`config.mk`:
```
export PLATFORM = ihp-sg13g2
export DESIGN_NAME = filt_tx
export DESIGN_NICKNAME = d
export VERILOG_FILES = /design/src/rtl/filt_tx.sv
export SDC_FILE = /design/constraint.sdc
export NUM_CORES = 1
export LEC_CHECK = 0
export ABC_AREA = 1
export BUFFER_PORTS_ARGS = -buffer_cell sg13g2_buf_2
export CAP_MARGIN = 10
export CORE_AREA = 20 20 83 86
export CTS_BUF_LIST = sg13g2_buf_8
export CTS_CLUSTER_DIAMETER = 60
export CTS_CLUSTER_SIZE = 7
export DETAILED_ROUTE_END_ITERATION = 16
export DIE_AREA = 0 0 103 106
export PLACE_DENSITY = 0.36
export SYNTH_ARGS = -nofsm -noshare
export SYNTH_HDL_FRONTEND = slang
export SYNTH_SLANG_ARGS = --single-unit
```
`constraint.sdc`:
```
create_clock -name clk -period 0.8 [get_ports clk]
set_input_delay 0.16 -clock clk [delete_from_list [all_inputs] [get_ports clk]]
set_output_delay 0.16 -clock clk [all_outputs]
set_load 0.01 [all_outputs]
```
`src/rtl/filt_tx.sv`:
```
// Transmit line shaper: every driven level is held for at least MIN_HOLD cycles.
// Optional suppressed-change counter enabled by defining FILT_TX_GLITCH_CNT_EN.
module filt_tx #(
    parameter int unsigned MIN_HOLD = 3,
    parameter int unsigned CW       = 4,
    parameter int unsigned GW       = 8
) (
    input  logic          clk,
    input  logic          rst,
    input  logic          d,
    output logic          o,
    output logic          busy,
    output logic          pend
`ifdef FILT_TX_GLITCH_CNT_EN
    ,
    output logic [GW-1:0] glitch_cnt
`endif
);

    typedef enum logic [1:0] {
        StIdleLo = 2'd0,
        StHoldLo = 2'd1,
        StIdleHi = 2'd2,
        StHoldHi = 2'd3
    } state_e;

    localparam logic [CW-1:0] HoldLoad = CW'(MIN_HOLD - 1);

    state_e        state_q, state_d;
    logic          o_q, o_d;
    logic          busy_q, busy_d;
    logic [CW-1:0] cnt_q, cnt_d;

    always_comb begin
        state_d = state_q;
        o_d     = o_q;
        busy_d  = busy_q;
        cnt_d   = cnt_q;
        case (state_q)
            StIdleLo: begin
                if (d) begin
                    state_d = StHoldHi;
                    o_d     = 1'b1;
                    busy_d  = 1'b1;
                    cnt_d   = HoldLoad;
                end
            end
            StIdleHi: begin
                if (!d) begin
                    state_d = StHoldLo;
                    o_d     = 1'b0;
                    busy_d  = 1'b1;
                    cnt_d   = HoldLoad;
                end
            end
            StHoldHi: begin
                if (cnt_q != '0) begin
                    cnt_d = cnt_q - CW'(1);
                end else if (!d) begin
                    // Back-to-back hold: the final-cycle request wins.
                    state_d = StHoldLo;
                    o_d     = 1'b0;
                    cnt_d   = HoldLoad;
                end else begin
                    state_d = StIdleHi;
                    busy_d  = 1'b0;
                end
            end
            StHoldLo: begin
                if (cnt_q != '0) begin
                    cnt_d = cnt_q - CW'(1);
                end else if (d) begin
                    state_d = StHoldHi;
                    o_d     = 1'b1;
                    cnt_d   = HoldLoad;
                end else begin
                    state_d = StIdleLo;
                    busy_d  = 1'b0;
                end
            end
            default: begin
                state_d = StIdleLo;
                o_d     = 1'b0;
                busy_d  = 1'b0;
                cnt_d   = '0;
            end
        endcase
    end

    always_ff @(posedge clk) begin
        if (rst) begin
            state_q <= StIdleLo;
            o_q     <= 1'b0;
            busy_q  <= 1'b0;
            cnt_q   <= '0;
        end else begin
            state_q <= state_d;
            o_q     <= o_d;
            busy_q  <= busy_d;
            cnt_q   <= cnt_d;
        end
    end

    assign o    = o_q;
    assign busy = busy_q;
    assign pend = busy_q & (d ^ o_q);

`ifdef FILT_TX_GLITCH_CNT_EN
    logic          seen_q, seen_d;
    logic [GW-1:0] glitch_q, glitch_d;
    logic          in_hold;

    assign in_hold = (state_q == StHoldHi) || (state_q == StHoldLo);

    // A hold that saw a differing request but ends with d == o absorbed a glitch.
    always_comb begin
        seen_d   = 1'b0;
        glitch_d = glitch_q;
        if (in_hold) begin
            if (cnt_q != '0) begin
                seen_d = seen_q | (d ^ o_q);
            end else if ((d == o_q) && seen_q && (glitch_q != '1)) begin
                glitch_d = glitch_q + GW'(1);
            end
        end
    end

    always_ff @(posedge clk) begin
        if (rst) begin
            seen_q   <= 1'b0;
            glitch_q <= '0;
        end else begin
            seen_q   <= seen_d;
            glitch_q <= glitch_d;
        end
    end

    assign glitch_cnt = glitch_q;
`endif

endmodule

```
==> results of run 1 <==
## cell families after synthesis
logic type / share of synthesized area, %
AOI/OAI and AO/OA: 11.8
other: 0.911
DFF: 49.2
xor gates and xnor gates: 3.64
buffers and inverters: 3.64
and+or+nand+nor: 30.8
## stage by stage
stage / area (µm²) / setup slack [ns]
final: 971 / 0.0657
after global routing: 971 / 0.00500
after global placement: 900 / 0.0514
after CTS: 971 / 0.0453
after floorplan: 847 / 0.148
after detailed placement: 900 / 0.0406
## power by group through the flow
stage	combinational (mW)	sequential [mW]	clock, mW
final	0.102	0.598	0.385
after global routing	0.119	0.602	0.419
after CTS	0.105	0.598	0.398
after detailed placement	0.105	0.602	0
after global placement	0.105	0.602	0
after floorplan	0.0694	0.599	0
## placed cells by master (no fill, tap or decap)
cell type  instances
tiehi              8
nor2b_1            1
nand2b_2           1
nor2_2             2
xor2_1             1
o21ai_1            1
a21oi_1            8
nand2b_1           3
inv_2              1
buf_8              3
nand3_1            3
nand2_2            5
nor3_1             2
nor2_1             4
xnor2_1            1
a21o_1             1
dfrbpq_1           8
inv_1              4
buf_1              1
buf_2              5
nand2_1            6
## worst max-delay path, stage by stage (launching register included)
cell	delay (ns)
dfrbpq_1	0.21
o21ai_1	0.08
a21oi_1	0.07
buf_2	0.09
## routing by layer
metal	wire, µm	GRT usage (%)	share of wire (%)	up-vias
Metal1	-	-	-	200
Metal5	0	0	0	-
Metal4	4	0	0.32	0
Metal2	655	4.64	52	138
Metal3	600	3.62	48	2
## worst max-delay path by stage
stage | start | endpoint | slack (ns) | depth (start not counted)
after floorplan | state_q[1]$_SDFFE_PP0P_ | busy$_SDFFE_PP0P_ | 0.15 | 5
after global placement | d | busy$_SDFFE_PP0P_ | 0.05 | 6
after detailed placement | d | busy$_SDFFE_PP0P_ | 0.04 | 6
after CTS | o$_SDFFE_PP0P_ | pend | 0.05 | 3
after global routing | state_q[1]$_SDFFE_PP0P_ | busy$_SDFFE_PP0P_ | 0.005 | 5
final | o$_SDFFE_PP0P_ | pend | 0.07 | 3
## cell type report
| cell class | count | share of cell area, % |
|---|---|---|
| clock buffer | 3 | 7.29 |
| inverter | 5 | 2.99 |
| multi-input combinational | 39 | 37.9 |
| sequential | 8 | 40.4 |
| tie | 8 | 5.98 |
| timing repair buffer | 6 | 5.42 |
## sequential cells by signal, indices dropped and copies added (netlist names)
signal / flops
busy: 1
cnt_q: 4
o: 1
state_q: 2
==> flow_summary.ini, run 1 <==
[power]
power.total_mw = 1.09
power.density_nw_per_um2 = 1120
vdd_drop_max_mv = 3.59
netSwitchingFraction_pct = 17.4
pwr-share-comb_pct = 9.4
pwr-share-seq_pct = 55.1
p_leak_nw = 178
clockPowerShare_pct = 35.5
p_switching_uw = 189
internal_power_uw = 896

[clock_tree]
cts_sinks = 8
clkTransAtPathRegs_ns = 0.02
clockBufferDepth = 2
cts_resized = 0
cts_setup_buffers = 0
cts_tree = built
clock_latency_ns = 0.12
cts_max_level = 1
postCtsHoldBufs = 0
cts_made_buffers = 3
root_buffer = buf_8

[worst_setup_path]
cp_data_arrival_time_ns = 0.57
crit_path_start_kind = flip-flop
required_ns = 0.64
worstReg2RegStart = state_q[1]$_SDFFE_PP0P_
critical_path_class = flip-flop to output port
rr_endpoint = busy$_SDFFE_PP0P_
rr_worst_depth = 5
endpoint_kind = output port
rrSetupSlack_ns = 0.08
worstPathMaxFanout = 5

[cells_and_area]
area_growth_pct = 21.9
nets = 74
layout.cells.non_filler = 69
antenna_cells = 0
n_fill_cell = 265
drive_gt1_share_pct = 24.6
seqCellArea_um2 = 392
finish.utilization_pct = 25.7
multi_input_area_um2 = 368

[grt]
grt-ovfl-total = 0
grt_pass1_wl_um = 2290
grt_pass1_vias = 412
grt_max_degree = 8
track_usage_pct = 2.03
grt_antenna_before_repair = 0

[placed_design]
detailed_place_hpwl_um = 966
port_buffers = 5
routabilityCongestion = 0.468
dp.cells = 66

[die]
initial_core_util_pct = 21.1
taps = 0
core_um2 = 3770
rows = 16
die_w_um = 103
die_h_um = 106
dieArea_um2 = 10900
ioPinCount = 6

[sta]
setup_tns_ns = 0
fmax_mhz = 1360
rsz0062_at_grt = no
hold_ws_ns = 0.199
slew_headroom_pct = 94.6
setup_viol = 0
worst_slew_pin_slew_ns = 0.136
post-route-period-util_pct = 91.8
fanout_violations = 0
final-hold-violation-count = 0
clock_skew_ns = 0.000989
min_period_ns = 0.734
drv_slew = 0

[hold_path]
hold_end = state_q[0]$_SDFFE_PP0P_
hp-start = rst
hp-class = input pin to flip-flop
holdPathStages = 2

[run_status]
status = finished clean

[flow_run]
maxCapViolations = 0

[routing]
wl_per_cell_um = 18.3
drc = 0
wirelength_um = 1260
drt_iter0_markers = 3
firstDrtPassIters = 4
ant_nets = 0
num_vias = 340
vias_per_cell = 4.93

[synth]
synth_area_leader_cell = dfrbpq_1
ys_top_cells_by_count = 8 x a21oi_1, 8 x dfrbpq_1, 6 x nand2_1, 5 x nand2_2
synth_cell_type_count = 18
synth_flop_cell = dfrbpq_1
yosysWarnings = 1
netlist_area_um2 = 797
synth_seq_area_share_pct = 49.2
ys_ff_latch = 8
synthCells = 53
synth_area_leaders = dfrbpq_1 49%, a21oi_1 9.1%, nand2_2 6.8%, nand2_1 5.5%, nor2_1 3.6%
yosysTopAreaCellShare_pct = 49.2
synth.avg_cell_area_um2 = 15.0
Power figures use the tool's default switching activity.
==> inputs of run 2 (changes only) <==
Settings changed: MAX_ROUTING_LAYER set to Metal4, SETUP_SLACK_MARGIN set to 0.5.
==> flow_summary.ini, run 2 (synthesis gave the netlist of run 1 again) <==
[cells_and_area]
largest_register_ffs = 4
drive_gt1_share_pct = 35.7
final_cell_mix = 14 x buf_1, 8 x dfrbpq_2, 8 x tiehi
final_common_cell = buf_1
seqCellArea_um2 = 406
finish.utilization_pct = 29.9
design_area_um2 = 1130
multi_input_area_um2 = 388
area_growth_pct = 41.7
reg_top3 = cnt_q: 4 flops, state_q: 2 flops
n_fill_cell = 286
regMostFlops = cnt_q
antenna_cells = 0
nets = 88

[sta]
rsz0062_at_grt = yes
post-route-period-util_pct = 86.6
min_period_ns = 0.693
slew_headroom_pct = 95.0
setup_tns_ns = 0
hold_ws_ns = 0.186
fanout_violations = 0
fmax_mhz = 1440
setup_viol = 0
final-hold-violation-count = 0
clock_skew_ns = 0.00198
worst_slew_pin_slew_ns = 0.125
drv_slew = 0

[worst_setup_path]
worstReg2RegStart = cnt_q[3]$_SDFF_PP0_
endpoint_kind = output port
critPathTopFamily = flip-flops
required_ns = 0.64
worstPathMaxFanout = 3
cp_cell_sequence = o21ai_1 > a21oi_2 > buf_2
crit_buf_inv = 1
crit_path_start_kind = flip-flop
critPathSlowestCell = dfrbpq_2
cp_data_arrival_time_ns = 0.53
critical_path_class = flip-flop to output port
crit_path_start = o$_SDFFE_PP0P_
max_stage_delay_ns = 0.18

[routing]
wirelength_um = 1330
firstDrtPassIters = 2
drt_iter0_markers = 9
vias_per_cell = 4.60
wl_per_cell_um = 15.9
drc = 0
num_vias = 386
ant_nets = 0

[grt]
grt_antenna_before_repair = 0
grt_pass1_wl_um = 2300
track_usage_pct = 2.79
grt-ovfl-total = 0
grt_pass1_vias = 453
grt_max_degree = 7

[hold_path]
hp-class = input pin to flip-flop
hp-start = rst

[clock_tree]
cts_made_buffers = 3
root_buffer = buf_8
cts_tree = built
cts_sinks = 8
clockBufferDepth = 2
cts_max_level = 1
clkTransAtPathRegs_ns = 0.02
clock_latency_ns = 0.12

[die]
die_h_um = 106
taps = 0
rows = 16
core_um2 = 3770
die_w_um = 103
dieArea_um2 = 10900
ioPinCount = 6
initial_core_util_pct = 21.1

[placed_design]
placed_area_um2 = 920
port_buffers = 5
routabilityCongestion = 0.580
detailed_place_hpwl_um = 1000

[power]
power.total_mw = 1.15
p_leak_nw = 165
power.density_nw_per_um2 = 1020
vdd_drop_max_mv = 7.77

[run_status]
status = finished clean

[flow_run]
maxCapViolations = 0
==> run 2: per-stage QoR <==
step | worst slack, ns | cells
after floorplan | 0.171 | 60
after global placement | 0.0653 | 67
after detailed placement | 0.0510 | 67
after CTS | 0.0861 | 82
after global routing | 0.0631 | 84
final | 0.107 | 84
==> run 2: layout make-up <==
type	count	area share [%]
clock buffers	3	6.27
clock inverters	1	0.482
inverters	5	2.57
multi-input cells	39	34.4
flip-flops and latches	8	36.0
tie cells	8	5.14
repair buffers	20	15.1
==> run 2: timing repair <==
item                                    CTS  global route
hold buffers                              0             0
setup buffers                            11             2
endpoints found under the setup margin   11            11
gates resized for setup                   7             2
gates cloned                              0             0
pin swaps                                 9             3
==> run 2: worst paths after layout <==
check / endpoint / slack, ns / cells after the start
setup / recovery: pend / 0.11 / 3
setup reg to reg: busy$_SDFFE_PP0P_ / 0.12 / 5
hold / removal: cnt_q[1]$_SDFF_PP0_ / 0.19 / 2
hold reg to reg: cnt_q[3]$_SDFF_PP0_ / 0.32 / 2
==> run 2: power by group <==
part	switching, mW	internal (mW)	total [mW]
clock network	0.114	0.279	0.393
registers	0.0169	0.586	0.603
logic	0.0781	0.0745	0.153
==> run 2: per-layer routing <==
layer   GRT usage, %  vias up  wire length (µm)
Metal1             -      231                 -
Metal2          4.78      153               739
Metal3          3.36        2               587
Metal4             0        0                 6
Metal5             -        -                 0
==> run 2: worst register-to-register path: cells and delay by family, from the launching register on <==
family        cells  stage delay (ns)
simple gates      4             0.30
flops             1             0.18
buf+inv           1             0.08
==> inputs of run 3 (changes only) <==
Settings changed: CELL_PAD_IN_SITES_DETAIL_PLACEMENT set to 1, CELL_PAD_IN_SITES_GLOBAL_PLACEMENT set to 2, PLACE_DENSITY 0.36 to 0.5.
==> flow_summary.ini, run 3 (synthesis gave the netlist of run 1 again) <==
[cells_and_area]
area_growth_pct = 47.8
regMostFlops = cnt_q
reg_top3 = cnt_q: 4 flops, state_q: 2 flops
n_fill_cell = 292
largest_register_ffs = 4
drive_gt1_share_pct = 40.5
antenna_cells = 0
nets = 88
design_area_um2 = 1180
final_common_cell = buf_1
layout.cells.non_filler = 84
final_cell_mix = 12 x buf_1, 8 x tiehi, 7 x nand2_2

[worst_setup_path]
required_ns = 0.64
max_stage_delay_ns = 0.19
cp_cell_sequence = o21ai_1 > a21oi_2 > buf_2
crit_path_start_kind = flip-flop
critical_path_class = flip-flop to output port
worstPathMaxFanout = 3
critPathSlowestCell = dfrbpq_2
rrSetupSlack_ns = 0.11
endpoint_kind = output port
cp_data_arrival_time_ns = 0.54

[die]
dieArea_um2 = 10900
initial_core_util_pct = 21.1
core_um2 = 3770
taps = 0
die_h_um = 106
die_w_um = 103
rows = 16
ioPinCount = 6

[placed_design]
detailed_place_hpwl_um = 1060
routabilityCongestion = 0.571
port_buffers = 5
dp.cells = 67
placed_area_um2 = 922

[clock_tree]
clkTransAtPathRegs_ns = 0.03
clockBufferDepth = 2
cts_max_level = 1
cts_made_buffers = 3
cts_tree = built
clock_latency_ns = 0.12
root_buffer = buf_8
cts_sinks = 8

[routing]
firstDrtPassIters = 4
ant_nets = 0
wirelength_metal2_um = 752
routed-wl-metal4_um = 29
vias_per_cell = 5.00
drc = 0
wl_metal3_um = 694
num_vias = 420
wirelength_um = 1480
drt_iter0_markers = 12
wl_per_cell_um = 17.6

[sta]
setup_viol = 0
final-hold-violation-count = 0
worst_slew_pin_slew_ns = 0.138
rsz0062_at_grt = yes
slew_headroom_pct = 94.5
post-route-period-util_pct = 88.0
fanout_violations = 0
setup_tns_ns = 0
drv_slew = 0
fmax_mhz = 1420
min_period_ns = 0.704
clock_skew_ns = 0.00136
hold_ws_ns = 0.233

[power]
vdd_drop_max_mv = 2.67
power.total_mw = 1.18
power.density_nw_per_um2 = 1000
p_leak_nw = 159

[hold_path]
hp-class = input pin to flip-flop

[run_status]
status = finished clean

[grt]
track_usage_pct = 2.90
grt_pass1_vias = 430
grt_max_degree = 7
grt-ovfl-total = 0
grt_pass1_wl_um = 2360
grt_antenna_before_repair = 0

[flow_run]
maxCapViolations = 0
-- run 3: cell types whose count changed in the layout (fill, tap and decap cells not counted), moves of 2 or more --
cell | before | now
buf_8 | 4 | 6
buf_1 | 14 | 12
dfrbpq_1 | 0 | 2
dfrbpq_2 | 8 | 6
-- run 3: worst max-delay path: cells and delay by family (launching register included) --
family | cells | cell delay, ns
flops | 1 | 0.19
compound gates | 2 | 0.15
buf+inv | 1 | 0.09
-- run 3: final timing paths --
| check | depth (start not counted) | start | end |
|---|---|---|---|
| min | 4 | rst | busy$_SDFFE_PP0P_ |
| min reg2reg | 2 | cnt_q[2]$_SDFF_PP0_ | cnt_q[3]$_SDFF_PP0_ |
| max reg2reg | 5 | cnt_q[0]$_SDFF_PP0_ | cnt_q[0]$_SDFF_PP0_ |
| max | 3 | o$_SDFFE_PP0P_ | pend |
-- run 3: routing by layer --
metal | up-vias | part of all wire (%) | track usage, %
Metal2 | 185 | 51 | 5.10
Metal5 | - | 0 | -
Metal4 | 0 | 2.0 | 0
Metal3 | 4 | 47 | 3.39
Metal1 | 231 | - | -
-- run 3: per-stage QoR --
step	worst slack, ns	utilization, %
after floorplan	0.171	-
after global placement	0.0421	24.4
after detailed placement	0.0403	24.4
after CTS	0.0854	29.1
after global routing	0.0524	31.2
final	0.0957	31.2
-- run 3: final cells by class --
class	instances	area [µm²]	share of cell area, %
Tie cell	8	58.1	4.93
Clock buffer	3	70.8	6.01
Inverter	5	29.0	2.47
Sequential cell	8	403	34.2
Timing Repair Buffer	20	203	17.3
Multi-Input combinational cell	39	408	34.7
Clock inverter	1	5.44	0.462
-- run 3: where the power goes --
part	switching (mW)	internal [mW]
Sequential	0.0181	0.584
Clock	0.123	0.279
Combinational	0.0846	0.0922
Total	0.225	0.956
-- run 3: what timing repair did --
action	4_1_cts	5_1_grt
gates resized for setup	8	5
setup buffers	8	5
gates cloned	0	0
endpoints found under the setup margin	11	11
hold buffers	0	0
pin swaps	5	3
